--- config.mk ---
export PLATFORM = asap7
export DESIGN_NAME = usb_ep0_in_sequencer
export DESIGN_NICKNAME = d
export VERILOG_FILES = /design/src/rtl/usb_ep0_in_sequencer.sv
export SDC_FILE = /design/constraint.sdc
export NUM_CORES = 1
export LEC_CHECK = 0
export BUFFER_PORTS_ARGS = -buffer_cell BUFx4_ASAP7_75t_R
export CELL_PAD_IN_SITES_DETAIL_PLACEMENT = 0
export CELL_PAD_IN_SITES_GLOBAL_PLACEMENT = 1
export CORE_ASPECT_RATIO = 1.1
export CORE_MARGIN = 2.5
export CORE_UTILIZATION = 46
export CORNER = BC
export DETAILED_ROUTE_END_ITERATION = 8
export PLACE_DENSITY = 0.87
export REMOVE_ABC_BUFFERS = 1
export SETUP_SLACK_MARGIN = 50.0
export SYNTH_ARGS = -nofsm -noshare
export SYNTH_HDL_FRONTEND = slang
export SYNTH_SLANG_ARGS = --single-unit
--- constraint.sdc ---
# times in ps, capacitances in fF
create_clock -name clk -period 295 [get_ports clk]
set_input_delay 14.75 -clock clk [delete_from_list [all_inputs] [get_ports clk]]
set_output_delay 14.75 -clock clk [all_outputs]
set_load 5 [all_outputs]
--- src/rtl/usb_ep0_in_sequencer.sv ---
// EP0 IN data-stage sequencer: walks a descriptor ROM window in max-packet chunks,
// loads each chunk into the TX FIFO and handshakes it with the packet engine.
// state    | meaning
// IDLE     | waiting for start
// LOAD     | size next packet (min of remaining, MAXPKT)
// FETCH    | ROM read / FIFO push, two cycles per byte
// READY    | packet in FIFO, waiting for IN token
// WAIT_ACK | packet sent, waiting for ACK or timeout
module usb_ep0_in_sequencer #(
    parameter int MAXPKT = 64,
    parameter int ROM_AW = 9
) (
    input  logic              clk,
    input  logic              rst,
    input  logic              start,
    input  logic [ROM_AW-1:0] rom_base,
    input  logic [7:0]        rom_len,
    input  logic              req_zlp,
    input  logic              abort,
    input  logic              in_token,
    input  logic              ack_rcvd,
    input  logic              tx_timeout,
    input  logic              tx_full,
    input  logic [7:0]        rom_data,
    output logic [ROM_AW-1:0] rom_addr,
    output logic              tx_push,
    output logic [7:0]        tx_data,
    output logic              tx_flush,
    output logic              pkt_ready,
    output logic [6:0]        pkt_len,
    output logic              data_pid,
    output logic              send,
    output logic              nak,
    output logic              busy,
    output logic              done
);

    typedef enum logic [2:0] {S_IDLE, S_LOAD, S_FETCH, S_READY, S_WAIT_ACK} state_t;

    localparam logic [7:0] MAXPKT_B = 8'(MAXPKT);

    state_t            r_state, w_state_nxt;
    logic [ROM_AW-1:0] r_cur_addr, w_cur_addr_nxt;
    logic [ROM_AW-1:0] r_pkt_start, w_pkt_start_nxt;
    logic [7:0]        r_remaining, w_remaining_nxt;
    logic              r_zlp_pend, w_zlp_pend_nxt;
    logic [6:0]        r_pkt_len, w_pkt_len_nxt;
    logic [6:0]        r_byte_cnt, w_byte_cnt_nxt;
    logic              r_phase, w_phase_nxt;
    logic              r_data_pid, w_data_pid_nxt;
    logic              r_send, w_send_nxt;
    logic              r_nak, w_nak_nxt;
    logic              r_done, w_done_nxt;
    logic              r_flush, w_flush_nxt;
    logic [7:0]        w_chunk;
    logic [7:0]        w_remaining_after;
    logic              w_push;

    assign w_chunk = (r_remaining > MAXPKT_B) ? MAXPKT_B : r_remaining;
    // Cycle B also holds off while full; the ROM address is unchanged so rom_data stays valid.
    assign w_push  = (r_state == S_FETCH) && r_phase && !tx_full && !abort;

    always_ff @(posedge clk or negedge rst) begin
        if (!rst) begin
            r_state     <= S_IDLE;
            r_cur_addr  <= '0;
            r_pkt_start <= '0;
            r_remaining <= '0;
            r_zlp_pend  <= 1'b0;
            r_pkt_len   <= '0;
            r_byte_cnt  <= '0;
            r_phase     <= 1'b0;
            r_data_pid  <= 1'b0;
            r_send      <= 1'b0;
            r_nak       <= 1'b0;
            r_done      <= 1'b0;
            r_flush     <= 1'b0;
        end else begin
            r_state     <= w_state_nxt;
            r_cur_addr  <= w_cur_addr_nxt;
            r_pkt_start <= w_pkt_start_nxt;
            r_remaining <= w_remaining_nxt;
            r_zlp_pend  <= w_zlp_pend_nxt;
            r_pkt_len   <= w_pkt_len_nxt;
            r_byte_cnt  <= w_byte_cnt_nxt;
            r_phase     <= w_phase_nxt;
            r_data_pid  <= w_data_pid_nxt;
            r_send      <= w_send_nxt;
            r_nak       <= w_nak_nxt;
            r_done      <= w_done_nxt;
            r_flush     <= w_flush_nxt;
        end
    end

    always_comb begin
        w_state_nxt       = r_state;
        w_cur_addr_nxt    = r_cur_addr;
        w_pkt_start_nxt   = r_pkt_start;
        w_remaining_nxt   = r_remaining;
        w_zlp_pend_nxt    = r_zlp_pend;
        w_pkt_len_nxt     = r_pkt_len;
        w_byte_cnt_nxt    = r_byte_cnt;
        w_phase_nxt       = r_phase;
        w_data_pid_nxt    = r_data_pid;
        w_send_nxt        = 1'b0;
        w_nak_nxt         = 1'b0;
        w_done_nxt        = 1'b0;
        w_flush_nxt       = 1'b0;
        w_remaining_after = r_remaining - {1'b0, r_pkt_len};

        if (abort) begin
            w_flush_nxt = (r_state != S_IDLE);
            w_phase_nxt = 1'b0;
            w_state_nxt = S_IDLE;
        end else begin
            case (r_state)
                S_IDLE: begin
                    if (start) begin
                        w_cur_addr_nxt  = rom_base;
                        w_pkt_start_nxt = rom_base;
                        w_remaining_nxt = rom_len;
                        w_zlp_pend_nxt  = req_zlp && (rom_len != 8'd0) &&
                                          ((rom_len % MAXPKT_B) == 8'd0);
                        w_data_pid_nxt  = 1'b1;
                        w_state_nxt     = S_LOAD;
                    end
                end
                S_LOAD: begin
                    w_nak_nxt      = in_token;
                    w_pkt_len_nxt  = w_chunk[6:0];
                    w_byte_cnt_nxt = '0;
                    w_phase_nxt    = 1'b0;
                    w_state_nxt    = (w_chunk == 8'd0) ? S_READY : S_FETCH;
                end
                S_FETCH: begin
                    w_nak_nxt = in_token;
                    if (!r_phase) begin
                        if (!tx_full) w_phase_nxt = 1'b1;
                    end else if (w_push) begin
                        w_phase_nxt    = 1'b0;
                        w_cur_addr_nxt = r_cur_addr + 1'b1;
                        w_byte_cnt_nxt = r_byte_cnt + 7'd1;
                        if (r_byte_cnt + 7'd1 == r_pkt_len) w_state_nxt = S_READY;
                    end
                end
                S_READY: begin
                    if (in_token) begin
                        w_send_nxt  = 1'b1;
                        w_state_nxt = S_WAIT_ACK;
                    end
                end
                S_WAIT_ACK: begin
                    if (ack_rcvd) begin
                        w_remaining_nxt = w_remaining_after;
                        w_pkt_start_nxt = r_cur_addr;
                        w_data_pid_nxt  = ~r_data_pid;
                        if (w_remaining_after != 8'd0) begin
                            w_state_nxt = S_LOAD;
                        end else if ((r_pkt_len != 7'd0) && r_zlp_pend) begin
                            w_zlp_pend_nxt = 1'b0;
                            w_state_nxt    = S_LOAD;
                        end else begin
                            w_done_nxt  = 1'b1;
                            w_state_nxt = S_IDLE;
                        end
                    end else if (tx_timeout) begin
                        w_flush_nxt    = 1'b1;
                        w_cur_addr_nxt = r_pkt_start;
                        w_state_nxt    = S_LOAD;
                    end
                end
                default: w_state_nxt = S_IDLE;
            endcase
        end
    end

    assign rom_addr  = r_cur_addr;
    assign tx_push   = w_push;
    assign tx_data   = w_push ? rom_data : 8'd0;
    assign tx_flush  = r_flush;
    assign pkt_ready = (r_state == S_READY) || (r_state == S_WAIT_ACK);
    assign pkt_len   = r_pkt_len;
    assign data_pid  = r_data_pid;
    assign send      = r_send;
    assign nak       = r_nak;
    assign busy      = (r_state != S_IDLE);
    assign done      = r_done;

endmodule

==> impl_metrics.prom, run 1 <==
# TYPE chip_impl_metric gauge
chip_impl_metric{name="synth_warnings",unit=""} 1
chip_impl_metric{name="fp.dieH",unit="um"} 16.7
chip_impl_metric{name="hpwlAfterDp",unit="um"} 1090
chip_impl_metric{name="delay_of_the_slowest_cell_on_the_worst_path",unit="ps"} 48
chip_impl_metric{name="syn-cell-area",unit="sq um"} 56.8
chip_impl_metric{name="routed-via-count",unit=""} 4799
chip_impl_metric{name="synth_cells",unit=""} 433
chip_impl_metric{name="peakVddDrop",unit="mV"} 8.05
chip_impl_metric{name="maxSlewHeadroom",unit="%"} 70.8
chip_impl_metric{name="power_density",unit="nW/um^2"} 23700
chip_impl_info{name="timing.critical_path.cells",value="INVx2, AND2x4, FAx1, AO21x1, AO221x2, AO21x1, NAND2x1, AND4x1, AND4x1"} 1
chip_impl_metric{name="timing.critical_path.fanout_max",unit=""} 4
chip_impl_metric{name="leakage",unit="nW"} 40.5
chip_impl_metric{name="rr_worst_depth",unit=""} 9
chip_impl_metric{name="clkSlewWorstSetupHoldPaths",unit="ps"} 23
chip_impl_info{name="timing.rr.end",value="done$_DFF_PN0_"} 1
chip_impl_info{name="critPathSlowestCell",value="DFFASRHQNx1_ASAP7_75t_R"} 1
chip_impl_metric{name="tightestPinTransition",unit="ps"} 93.4
chip_impl_metric{name="number_of_h_tree_levels",unit=""} 2
chip_impl_info{name="cts_tree",value="built"} 1
chip_impl_metric{name="clock_tree.buffer_depth",unit=""} 2
chip_impl_metric{name="async_reset_ff_share",unit="%"} 100
chip_impl_info{name="rsz0062_at_grt",value="true"} 1
chip_impl_info{name="layout_commonest_cell",value="BUFx4_ASAP7_75t_R"} 1
chip_impl_metric{name="synth-seq-area-share",unit="%"} 33.4
chip_impl_metric{name="floorplan.initialDensity",unit="%"} 47.6
chip_impl_metric{name="dieArea",unit="sq um"} 260
chip_impl_metric{name="antenna_cells",unit=""} 0
chip_impl_metric{name="fin_nets",unit=""} 620
chip_impl_info{name="cts.root.buffer_cell",value="BUFx4_ASAP7_75t_R"} 1
chip_impl_metric{name="placement_rows",unit=""} 42
chip_impl_metric{name="setup_viol",unit=""} 0
chip_impl_metric{name="largest_net_degree_at_the_start_of_global_routing",unit=""} 27
chip_impl_info{name="hold_sp",value="rom_len[2]"} 1
chip_impl_metric{name="fin_crit",unit="ps"} 245
chip_impl_metric{name="syn_avg_cell_area",unit="sq um"} 0.131
chip_impl_metric{name="count_of_routing_violations_after_the_opening_detailed_route_iteration",unit=""} 114
chip_impl_metric{name="numClockSinks",unit=""} 50
chip_impl_metric{name="flow.area_growth_from_synthesis",unit="%"} 26.6
chip_impl_info{name="timing.hold.worst_endpoint",value="r_remaining[2]$_DFFE_PN0P_"} 1
chip_impl_info{name="worst_hold_path_type",value="input port to flip-flop"} 1
chip_impl_metric{name="grt_pass1_wl",unit="um"} 2290
chip_impl_metric{name="globalRoute.totalOverflow",unit=""} 0
chip_impl_info{name="timing.critical_path.to_type",value="flip-flop"} 1
chip_impl_info{name="final_cell_mix",value="BUFx4_ASAP7_75t_R, INVx1_ASAP7_75t_R, DFFASRHQNx1_ASAP7_75t_R, TIEHIx1_ASAP7_75t_R, BUFx3_ASAP7_75t_R"} 1
chip_impl_metric{name="gp_congestion",unit=""} 0.566
chip_impl_info{name="worstReg2RegStart",value="pkt_len[0]$_DFFE_PN0P_"} 1
chip_impl_metric{name="post-route-period-util",unit="%"} 83.0
chip_impl_metric{name="final.fill_count",unit=""} 653
chip_impl_metric{name="final_layout_size_suffix_gt1_share",unit="%"} 40.1
chip_impl_metric{name="setup-tns-final",unit="ps"} 0
chip_impl_metric{name="timing.hold.worst_path_depth",unit=""} 4
chip_impl_info{name="ys_dominant_reg_cell",value="DFFASRHQNx1_ASAP7_75t_R"} 1
chip_impl_metric{name="netlist-cell-type-count",unit=""} 44
chip_impl_metric{name="slew_violations",unit=""} 0
chip_impl_metric{name="cts_buffers",unit=""} 5
chip_impl_metric{name="drt-wirelength-per-cell",unit="um"} 2.15
chip_impl_metric{name="finClkSkew",unit="ps"} 3.68
chip_impl_metric{name="finalHoldWorstSlack",unit="ps"} 1.24
chip_impl_metric{name="setup.reg_to_reg.worst_slack",unit="ps"} 50
chip_impl_metric{name="detail-route-antenna-nets",unit=""} 0
chip_impl_metric{name="route.detailed.vias_per_inst",unit=""} 7.16
chip_impl_metric{name="synth-seq-cells",unit=""} 50
chip_impl_metric{name="cp_data_required_time",unit="ps"} 328
chip_impl_info{name="crit_path_start_kind",value="flip-flop"} 1
chip_impl_metric{name="wirelength",unit="um"} 1440
chip_impl_metric{name="fmax",unit="MHz"} 4090
chip_impl_info{name="result_of_the_run",value="complete, no violations"} 1
chip_impl_metric{name="floorplan.io_pins",unit=""} 66
chip_impl_metric{name="clk-insertion-delay-late",unit="ps"} 45
chip_impl_metric{name="die_span_in_x",unit="um"} 15.6
chip_impl_metric{name="globalRouteTotalUtil",unit="%"} 6.63
chip_impl_metric{name="floorplan.core_area",unit="sq um"} 119
chip_impl_metric{name="numPortBuffers",unit=""} 65
chip_impl_metric{name="vias_in_the_first_global_route",unit=""} 4403
chip_impl_metric{name="drtPass1Iterations",unit=""} 4
chip_impl_metric{name="critPathArrivalTime",unit="ps"} 277
chip_impl_info{name="critical_path_class",value="flip-flop to flip-flop"} 1
chip_impl_metric{name="remaining_drc_errors",unit=""} 0
chip_impl_metric{name="timing.max_cap.violations",unit=""} 0
chip_impl_metric{name="final_hold_viol_count",unit=""} 0
## flip-flops by register name, summed over array words and instances (netlist names), 3 cells and up
register,cells
r_pkt_start,9
rom_addr,9
r_remaining,8
pkt_len,7
r_byte_cnt,7
r_state,3
## metal layers
layer	routed length, um	vias up	global-route usage [%]
M1	-	1783	-
M6	0	0	0
M2	492	2617	14.0
M5	59	2	2.04
M7	0	-	0
M3	725	339	13.9
M4	165	58	2.11
## kinds of logic (layout without fill, tap and decap cells)
logic type,after synthesis,in the layout,synth area share [%]
AO/OA/AOI/OAI,140,140,29.2
AND/OR/NAND/NOR,132,132,22.0
buffers and inverters,86,190,8.57
flip-flops,50,50,33.4
XOR/XNOR,22,22,6.24
adder cells (fa/ha/maj),2,2,0.590
other,1,50,0.0770
## metrics by stage
stage	util [%]	cell area, sq um	setup slack [ps]	power, mW	cells
floorplan	-	56.7	0.221	1.25	453
global placement	56.4	67.3	36.7	1.48	620
detailed placement	56.4	67.3	32.1	1.48	620
CTS	59.6	71.2	47.4	1.69	661
global route	60.3	72.0	43.2	1.76	670
finish	60.3	72.0	50.2	1.70	670
## final cells by class
cell class | count | area, sq um | share of cell area [%]
well taps | 84 | 2.45 | 3.40
tie cells | 50 | 2.19 | 3.04
flip-flops and latches | 50 | 19.0 | 26.3
clock inverters | 3 | 0.248 | 0.344
repair inverters | 1 | 0.0583 | 0.0811
repair buffers | 124 | 11.6 | 16.1
inverters | 57 | 2.64 | 3.67
multi-input cells | 296 | 33.3 | 46.3
clock buffers | 5 | 0.510 | 0.709
## power breakdown
group / switching (mW) / total [mW] / leakage, nW / internal, mW
Clock: 0.0895 / 0.137 / 0.560 / 0.0476
Sequential: 0.102 / 0.451 / 5.63 / 0.349
Combinational: 0.567 / 1.12 / 34.3 / 0.549
## worst max-delay path, delay by kind of cell (launching register included)
| family | cells | cell delay [ps] |
|---|---|---|
| AO/OA/AOI/OAI | 3 | 75 |
| AND/OR/NAND/NOR | 4 | 72 |
| flip-flops | 1 | 48 |
| adder cells (fa/ha/maj) | 1 | 27 |
| buffers and inverters | 1 | 10 |
## what timing repair did
| action | CTS | global route |
|---|---|---|
| gates resized for setup | 8 | 3 |
| cloned | 0 | 1 |
| pin swaps | 9 | 4 |
| setup buffers | 20 | 4 |
| hold buffers | 13 | 4 |
| hold endpoints to repair | 59 | 4 |
| setup endpoints to repair | 37 | 14 |
## worst max path at each step
stage                                endpoint                   start  depth (start not counted)
global route           r_state[0]$_DFFE_PN0P_  pkt_len[0]$_DFFE_PN0P_                         10
CTS                                tx_data[0]  r_state[0]$_DFFE_PN0P_                          6
floorplan           r_byte_cnt[4]$_DFFE_PN0P_  r_state[1]$_DFFE_PN0P_                          8
global placement       r_state[0]$_DFFE_PN0P_  pkt_len[1]$_DFFE_PN0P_                          9
finish                         done$_DFF_PN0_  pkt_len[0]$_DFFE_PN0P_                          9
detailed placement     r_state[0]$_DFFE_PN0P_  pkt_len[1]$_DFFE_PN0P_                          9
## Yosys cell counts (all sizes together) (2+ instances only)
cell type  number  area [sq um]
XOR2            7          1.12
AO221           7          1.02
NOR3            4         0.642
DFFASRHQN      50          19.0
AO22           13          1.71
AO21           37          3.24
INV            57          2.58
OR3            13          1.14
AO32            9          1.05
NOR2            8         0.700
AOI21          17          1.98
AO31            3         0.700
NAND2          28          2.51
AND2           20          1.75
OAI22           5         0.729
OR5             4         0.467
AND3           17          1.49
OA211          13          1.52
AOI211          2         0.350
AND4           12          1.22
AOI22           4         0.583
XNOR2          15          2.42
BUF            29          2.29
OR2            13          1.14
OA21           15          1.53
OAI21          10          1.17
OR4             8         0.816
AND5            4         0.467
(Power assumes the default switching activity.)
==> run 2, diff against run 1 <==
==> constraint.sdc (replaced) <==
# times in ps, capacitances in fF
create_clock -name clk -period 240 [get_ports clk]
set_input_delay 12 -clock clk [delete_from_list [all_inputs] [get_ports clk]]
set_output_delay 12 -clock clk [all_outputs]
set_load 5 [all_outputs]
==> run 2 against run 1 <==
Effect of this change:
- the flow now finishes with violations (setup timing)
- clock skew shrank 0.18 ps
- wire length is 6.4% higher
- sequential cell count is the same
- non-clock buffer count grew 56
- cell area grew 9.4%
- combinational power is 40% higher
- first-iteration DRC count up 41%
- critical path depth increased by 2
- via count rose by 7.6%
==> impl_metrics.prom, run 2 (synthesis gave the netlist of run 1 again) <==
# TYPE chip_impl_metric gauge
chip_impl_info{name="crit_start",value="pkt_len[0]$_DFFE_PN0P_"} 1
chip_impl_metric{name="wl_m3",unit="um"} 779
chip_impl_metric{name="timing.max_cap.violations",unit=""} 0
chip_impl_metric{name="slew_violations",unit=""} 0
chip_impl_info{name="cp-endpoint",value="r_state[0]$_DFFE_PN0P_"} 1
chip_impl_metric{name="timing.critical_path.fanout_max",unit=""} 4
chip_impl_metric{name="largest_net_degree_at_the_start_of_global_routing",unit=""} 51
chip_impl_metric{name="grt_pass1_wl",unit="um"} 2410
chip_impl_metric{name="netSwitchingFraction",unit="%"} 42.0
chip_impl_metric{name="remaining_drc_errors",unit=""} 0
chip_impl_metric{name="route.detailed.vias_per_inst",unit=""} 7.10
chip_impl_metric{name="clock_tree.buffer_depth",unit=""} 2
chip_impl_metric{name="placement_rows",unit=""} 42
chip_impl_metric{name="detail-route-antenna-nets",unit=""} 0
chip_impl_metric{name="dieArea",unit="sq um"} 260
chip_impl_metric{name="hpwlAfterDp",unit="um"} 1120
chip_impl_info{name="rsz0062_at_grt",value="true"} 1
chip_impl_metric{name="clkSlewWorstSetupHoldPaths",unit="ps"} 22
chip_impl_metric{name="floorplan.io_pins",unit=""} 66
chip_impl_info{name="worst_hold_path_type",value="input port to flip-flop"} 1
chip_impl_metric{name="place_ws",unit="ps"} -3.31
chip_impl_metric{name="cts_buffers",unit=""} 5
chip_impl_metric{name="dr_wl_m4",unit="um"} 174
chip_impl_metric{name="numClockSinks",unit=""} 50
chip_impl_metric{name="wl_m2",unit="um"} 528
chip_impl_info{name="violated_checks",value="setup timing"} 1
chip_impl_info{name="worstReg2RegStart",value="pkt_len[0]$_DFFE_PN0P_"} 1
chip_impl_metric{name="wirelength",unit="um"} 1540
chip_impl_metric{name="power_density",unit="nW/um^2"} 29500
chip_impl_metric{name="antenna_cells",unit=""} 0
chip_impl_metric{name="fin_crit",unit="ps"} 243
chip_impl_metric{name="seqCellArea",unit="sq um"} 19.0
chip_impl_info{name="timing.critical_path.to_type",value="flip-flop"} 1
chip_impl_metric{name="leakage",unit="nW"} 49.5
chip_impl_metric{name="multi_input_area",unit="sq um"} 33.8
chip_impl_metric{name="fin_nets",unit=""} 677
chip_impl_metric{name="setup_ws",unit="ps"} -2.51
chip_impl_metric{name="peakVddDrop",unit="mV"} 10.6
chip_impl_metric{name="globalRoute.totalOverflow",unit=""} 0
chip_impl_metric{name="tightestPinTransition",unit="ps"} 178
chip_impl_metric{name="clk-insertion-delay-late",unit="ps"} 45
chip_impl_metric{name="setup.reg_to_reg.worst_slack",unit="ps"} -3
chip_impl_info{name="result_of_the_run",value="complete, but fails checks"} 1
chip_impl_metric{name="clockPowerShare",unit="%"} 8.8
chip_impl_metric{name="die_span_in_x",unit="um"} 15.6
chip_impl_info{name="cts.root.buffer_cell",value="BUFx4_ASAP7_75t_R"} 1
chip_impl_metric{name="vias_in_the_first_global_route",unit=""} 4712
chip_impl_metric{name="power.net_switching",unit="uW"} 975
chip_impl_metric{name="floorplan.core_area",unit="sq um"} 119
chip_impl_metric{name="rr_worst_depth",unit=""} 11
chip_impl_metric{name="routed-via-count",unit=""} 5164
chip_impl_metric{name="fp.dieH",unit="um"} 16.7
chip_impl_info{name="final_cell_mix",value="BUFx3_ASAP7_75t_R, BUFx4_ASAP7_75t_R, DFFASRHQNx1_ASAP7_75t_R, TIEHIx1_ASAP7_75t_R, INVx1_ASAP7_75t_R"} 1
chip_impl_metric{name="finClkSkew",unit="ps"} 3.51
chip_impl_metric{name="flow.area_growth_from_synthesis",unit="%"} 38.5
chip_impl_metric{name="share_seq_of_total_power",unit="%"} 23.5
chip_impl_metric{name="post-route-period-util",unit="%"} 101
chip_impl_metric{name="count_of_routing_violations_after_the_opening_detailed_route_iteration",unit=""} 161
chip_impl_metric{name="fmax",unit="MHz"} 4120
chip_impl_metric{name="cp_data_required_time",unit="ps"} 281
chip_impl_info{name="cts_tree",value="built"} 1
chip_impl_metric{name="final_layout_size_suffix_gt1_share",unit="%"} 46.5
chip_impl_metric{name="globalRouteTotalUtil",unit="%"} 6.92
chip_impl_metric{name="maxSlewHeadroom",unit="%"} 44.3
chip_impl_metric{name="final.fill_count",unit=""} 629
chip_impl_metric{name="floorplan.initialDensity",unit="%"} 47.6
chip_impl_metric{name="gate_power_share",unit="%"} 67.7
chip_impl_metric{name="final_hold_viol_count",unit=""} 0
chip_impl_metric{name="drt-wirelength-per-cell",unit="um"} 2.11
chip_impl_metric{name="gp_congestion",unit=""} 0.559
chip_impl_metric{name="setup_viol",unit=""} 2
chip_impl_info{name="timing.rr.end",value="r_state[0]$_DFFE_PN0P_"} 1
chip_impl_info{name="layout_commonest_cell",value="BUFx3_ASAP7_75t_R"} 1
chip_impl_metric{name="critPathArrivalTime",unit="ps"} 283
chip_impl_metric{name="finalHoldWorstSlack",unit="ps"} 0.781
chip_impl_info{name="crit_path_start_kind",value="flip-flop"} 1
chip_impl_metric{name="drtPass1Iterations",unit=""} 4
chip_impl_metric{name="p_int",unit="mW"} 1.35
chip_impl_metric{name="number_of_h_tree_levels",unit=""} 2
chip_impl_metric{name="numPortBuffers",unit=""} 65
chip_impl_info{name="critical_path_class",value="flip-flop to flip-flop"} 1
==> run 2: changes by cell type in the layout (fill, tap and decap cells not counted), sizes merged <==
cell / previous run / this run
AO21: 37 / 38
AOI21: 17 / 18
INV: 61 / 58
BUF: 129 / 187
==> run 2: repair_timing <==
item	4_1_cts	5_1_grt
gates cloned	2	0
setup endpoints to repair	56	55
hold buffers	22	0
pin swaps	29	19
endpoints found under the hold margin	73	0
gates resized for setup	41	9
setup buffers	35	14
==> run 2: stage by stage <==
step	cells	util, %	power (mW)	TNS [ps]	instance area (sq um)
2_1_floorplan	453	-	1.54	-1006	56.7
5_1_grt	727	65.9	2.40	-65.8	78.7
4_1_cts	713	64.4	2.29	-2.23	76.9
6_report	727	65.9	2.32	-4.75	78.7
3_3_place_gp	646	58.4	1.92	-1.64	69.7
3_5_place_dp	646	58.4	1.93	-3.31	69.7
==> run 2: how the worst min path moves through the flow <==
stage / to / depth (start not counted) / start / slack, ps
6_report: r_remaining[1]$_DFFE_PN0P_ / 4 / rom_len[1] / 0.8
5_1_grt: r_remaining[5]$_DFFE_PN0P_ / 4 / rom_len[5] / 0.4
4_1_cts: r_pkt_start[5]$_DFFE_PN0P_ / 4 / rom_base[5] / 0.2
3_5_place_dp: r_phase$_DFFE_PN0P_ / 2 / abort / 29
3_3_place_gp: r_phase$_DFFE_PN0P_ / 2 / abort / 29
2_1_floorplan: data_pid$_DFFE_PN0P_ / 0 / rst / -5
==> run 2: routing by layer <==
| layer | up-vias | GRT usage [%] |
|---|---|---|
| M1 | 1902 | - |
| M2 | 2849 | 14.9 |
| M3 | 353 | 14.6 |
| M4 | 58 | 2.05 |
| M5 | 2 | 1.90 |
| M6 | 0 | 0 |
| M7 | - | 0 |
==> run 2: layout make-up <==
cell class | count | share of cell area (%)
multi-input combinational | 298 | 42.9
sequential | 50 | 24.1
timing repair buffer | 180 | 22.5
inverter | 57 | 3.39
tap | 84 | 3.11
tie | 50 | 2.78
clock buffer | 7 | 1.17
clock inverter | 1 | 0.111
==> run 2: power by group through the flow <==
stage,Combinational (mW),Sequential [mW],Clock [mW]
after floorplan,0.922,0.618,0
after global placement,1.36,0.559,0
after detailed placement,1.37,0.562,0
after CTS,1.53,0.545,0.207
after global routing,1.63,0.554,0.215
final,1.57,0.545,0.205
==> run 2: critical path: stages (launching register included) <==
cell	delay, ps
DFFASRHQNx1_ASAP7_75t_R	46
INVx1_ASAP7_75t_R	10
AND2x2_ASAP7_75t_R	19
FAx1_ASAP7_75t_R	15
BUFx3_ASAP7_75t_R	21
XNOR2x2_ASAP7_75t_R	22
XNOR2x2_ASAP7_75t_R	27
OR4x1_ASAP7_75t_R	23
AO21x1_ASAP7_75t_R	17
AOI221x1_ASAP7_75t_R	12
AO31x2_ASAP7_75t_R	20
NAND2x2_ASAP7_75t_R	6
==> run 3, diff against run 2 <==
--- a/config.mk
+++ b/config.mk
@@ -15,7 +15,7 @@
 export DETAILED_ROUTE_END_ITERATION = 8
 export PLACE_DENSITY = 0.87
 export REMOVE_ABC_BUFFERS = 1
-export SETUP_SLACK_MARGIN = 50.0
+export SETUP_SLACK_MARGIN = 20.0
 export SYNTH_ARGS = -nofsm -noshare
 export SYNTH_HDL_FRONTEND = slang
 export SYNTH_SLANG_ARGS = --single-unit
==> run 3 against run 2 <==
Effect of this change:
- the flow still finishes with violations (setup timing)
- critical path depth decreased by 1
- clock skew is essentially flat
- die area stayed put
- maximum frequency is essentially flat
- worst setup slack barely moved
- register-to-register slack is essentially flat
- clock power barely moved
- critical endpoint is now done$_DFF_PN0_
- largest power group unchanged
==> impl_metrics.prom, run 3 (synthesis gave the netlist of run 1 again) <==
# TYPE chip_impl_metric gauge
chip_impl_info{name="result_of_the_run",value="complete, but fails checks"} 1
chip_impl_info{name="violated_checks",value="setup timing"} 1
chip_impl_metric{name="fp.dieH",unit="um"} 16.7
chip_impl_metric{name="final.fill_count",unit=""} 647
chip_impl_metric{name="dieArea",unit="sq um"} 260
chip_impl_info{name="final_cell_mix",value="BUFx4_ASAP7_75t_R, BUFx3_ASAP7_75t_R, INVx1_ASAP7_75t_R, DFFASRHQNx1_ASAP7_75t_R, TIEHIx1_ASAP7_75t_R"} 1
chip_impl_metric{name="multi_input_area",unit="sq um"} 33.3
chip_impl_metric{name="seqCellArea",unit="sq um"} 19.0
chip_impl_metric{name="clock_tree.buffer_depth",unit=""} 2
chip_impl_info{name="timing.critical_path.to_type",value="flip-flop"} 1
chip_impl_metric{name="critPathArrivalTime",unit="ps"} 273
chip_impl_info{name="rsz0062_at_grt",value="true"} 1
chip_impl_metric{name="fin_crit",unit="ps"} 242
chip_impl_metric{name="cts_buffers",unit=""} 5
chip_impl_metric{name="maxSlewHeadroom",unit="%"} 45.9
chip_impl_metric{name="post-route-period-util",unit="%"} 101
chip_impl_metric{name="tightestPinTransition",unit="ps"} 173
chip_impl_metric{name="finish.utilization",unit="%"} 62.9
chip_impl_metric{name="antenna_cells",unit=""} 0
chip_impl_metric{name="clk-insertion-delay-late",unit="ps"} 45
chip_impl_metric{name="power_density",unit="nW/um^2"} 29700
chip_impl_metric{name="setup_ws",unit="ps"} -2.47
chip_impl_info{name="layout_commonest_cell",value="BUFx4_ASAP7_75t_R"} 1
chip_impl_metric{name="slew_violations",unit=""} 0
chip_impl_info{name="cts_tree",value="built"} 1
chip_impl_metric{name="setup_viol",unit=""} 2
chip_impl_metric{name="floorplan.io_pins",unit=""} 66
chip_impl_metric{name="routed-via-count",unit=""} 5006
chip_impl_metric{name="vias_in_the_first_global_route",unit=""} 4568
chip_impl_metric{name="numClockSinks",unit=""} 50
chip_impl_metric{name="die_span_in_x",unit="um"} 15.6
chip_impl_metric{name="dr_wl_m4",unit="um"} 169
chip_impl_metric{name="drt-wirelength-per-cell",unit="um"} 2.10
chip_impl_metric{name="floorplan.initialDensity",unit="%"} 47.6
chip_impl_metric{name="post-layout-total-power",unit="mW"} 2.23
chip_impl_metric{name="clockPowerShare",unit="%"} 9.1
chip_impl_info{name="critical_path_class",value="flip-flop to flip-flop"} 1
chip_impl_metric{name="numPortBuffers",unit=""} 65
chip_impl_metric{name="timing.max_cap.violations",unit=""} 0
chip_impl_metric{name="drtPass1Iterations",unit=""} 4
chip_impl_metric{name="timing.critical_path.fanout_max",unit=""} 4
chip_impl_metric{name="final_hold_viol_count",unit=""} 0
chip_impl_metric{name="grt_pass1_wl",unit="um"} 2320
chip_impl_metric{name="count_of_routing_violations_after_the_opening_detailed_route_iteration",unit=""} 141
chip_impl_metric{name="detail-route-antenna-nets",unit=""} 0
chip_impl_metric{name="wl_m2",unit="um"} 510
chip_impl_metric{name="gate_power_share",unit="%"} 66.3
chip_impl_metric{name="postLayoutCellArea",unit="sq um"} 75.1
chip_impl_metric{name="wl_m3",unit="um"} 737
chip_impl_metric{name="fmax",unit="MHz"} 4120
chip_impl_info{name="worst_hold_path_type",value="input port to flip-flop"} 1
chip_impl_metric{name="final_layout_size_suffix_gt1_share",unit="%"} 43.1
chip_impl_metric{name="hpwlAfterDp",unit="um"} 1120
chip_impl_metric{name="rr_worst_depth",unit=""} 10
chip_impl_metric{name="leakage",unit="nW"} 44.4
chip_impl_metric{name="number_of_h_tree_levels",unit=""} 2
chip_impl_metric{name="remaining_drc_errors",unit=""} 0
chip_impl_metric{name="floorplan.core_area",unit="sq um"} 119
chip_impl_metric{name="power.net_switching",unit="uW"} 948
chip_impl_metric{name="gp_congestion",unit=""} 0.559
chip_impl_metric{name="clkSlewWorstSetupHoldPaths",unit="ps"} 22
chip_impl_info{name="cts.root.buffer_cell",value="BUFx4_ASAP7_75t_R"} 1
chip_impl_metric{name="globalRoute.totalOverflow",unit=""} 0
chip_impl_metric{name="wirelength",unit="um"} 1470
chip_impl_metric{name="peakVddDrop",unit="mV"} 10.1
chip_impl_metric{name="netSwitchingFraction",unit="%"} 42.5
chip_impl_metric{name="route.detailed.vias_per_inst",unit=""} 7.14
chip_impl_metric{name="placed_cell_area",unit="sq um"} 69.7
chip_impl_metric{name="share_seq_of_total_power",unit="%"} 24.6
chip_impl_metric{name="setup-tns-final",unit="ps"} -4.66
chip_impl_metric{name="globalRouteTotalUtil",unit="%"} 6.68
chip_impl_metric{name="timing.hold.worst_path_depth",unit=""} 4
chip_impl_metric{name="p_int",unit="mW"} 1.28
chip_impl_metric{name="finClkSkew",unit="ps"} 3.49
chip_impl_metric{name="largest_net_degree_at_the_start_of_global_routing",unit=""} 51
chip_impl_info{name="crit_path_start_kind",value="flip-flop"} 1
chip_impl_metric{name="cp_data_required_time",unit="ps"} 271
chip_impl_metric{name="placement_rows",unit=""} 42
chip_impl_metric{name="fin_nets",unit=""} 651
chip_impl_metric{name="finalHoldWorstSlack",unit="ps"} 0.803
chip_impl_metric{name="flow.area_growth_from_synthesis",unit="%"} 32.2
## run 3: cell count changes in the layout (fill, tap and decap cells not counted), sizes merged
cell | before | now
BUF | 187 | 163
AO21 | 38 | 37
AOI21 | 18 | 17
## run 3: final timing paths
path,startpoint,end,slack (ps)
worst max-delay path,pkt_len[0]$_DFFE_PN0P_,done$_DFF_PN0_,-2
worst min-delay path,rom_len[1],r_remaining[1]$_DFFE_PN0P_,0.8
worst max register to register,pkt_len[0]$_DFFE_PN0P_,done$_DFF_PN0_,-2
worst min register to register,r_pkt_start[4]$_DFFE_PN0P_,r_pkt_start[4]$_DFFE_PN0P_,39
max in group asynchronous,rst,r_byte_cnt[3]$_DFFE_PN0P_,179
min in group asynchronous,rst,rom_addr[8]$_DFFE_PN0P_,21
## run 3: layout make-up
| class | instances | share of cell area [%] |
|---|---|---|
| Multi-Input combinational cell | 296 | 44.3 |
| Inverter | 57 | 3.45 |
| Clock inverter | 1 | 0.116 |
| Tie cell | 50 | 2.91 |
| Tap cell | 84 | 3.26 |
| Sequential cell | 50 | 25.2 |
| Clock buffer | 7 | 1.22 |
| Timing Repair Buffer | 156 | 19.5 |
## run 3: metal layers
metal | vias to the layer above | share of wire [%] | global-route usage, %
M2 | 2749 | 35 | 14.4
M3 | 352 | 50 | 13.9
M7 | - | 0 | 0
M5 | 2 | 3.6 | 1.90
M6 | 0 | 0 | 0
M1 | 1846 | - | -
M4 | 57 | 11 | 2.08
## run 3: through the flow
stage	setup WS (ps)	std cells
final	-2.47	701
after global routing	-9.51	701
after CTS	-1.40	692
after detailed placement	-3.31	646
after global placement	-1.64	646
after floorplan	-54.8	453
## run 3: power by group through the flow
stage          logic [mW]  clock network, mW  registers, mW
2_1_floorplan       0.922                  0          0.618
3_3_place_gp         1.36                  0          0.559
3_5_place_dp         1.37                  0          0.562
4_1_cts              1.45              0.207          0.547
5_1_grt              1.54              0.215          0.557
6_report             1.48              0.204          0.548
## run 3: what timing repair did
| item | in CTS | in global routing |
|---|---|---|
| hold buffers | 22 | 0 |
| setup buffers | 16 | 9 |
| hold endpoints to repair | 73 | 0 |
| pin swaps | 18 | 10 |
| gates resized for setup | 8 | 6 |
| setup endpoints to repair | 32 | 35 |
## run 3: worst max-delay path, stage by stage (launching register included)
cell and delay (ps):
DFFASRHQNx1_ASAP7_75t_R 46, INVx1_ASAP7_75t_R 11, AND2x2_ASAP7_75t_R 18, FAx1_ASAP7_75t_R 13, BUFx3_ASAP7_75t_R 21, AO21x1_ASAP7_75t_R 18
AO221x1_ASAP7_75t_R 20, AND2x2_ASAP7_75t_R 15, XNOR2x2_ASAP7_75t_R 23, AND4x1_ASAP7_75t_R 21, AND4x1_ASAP7_75t_R 22
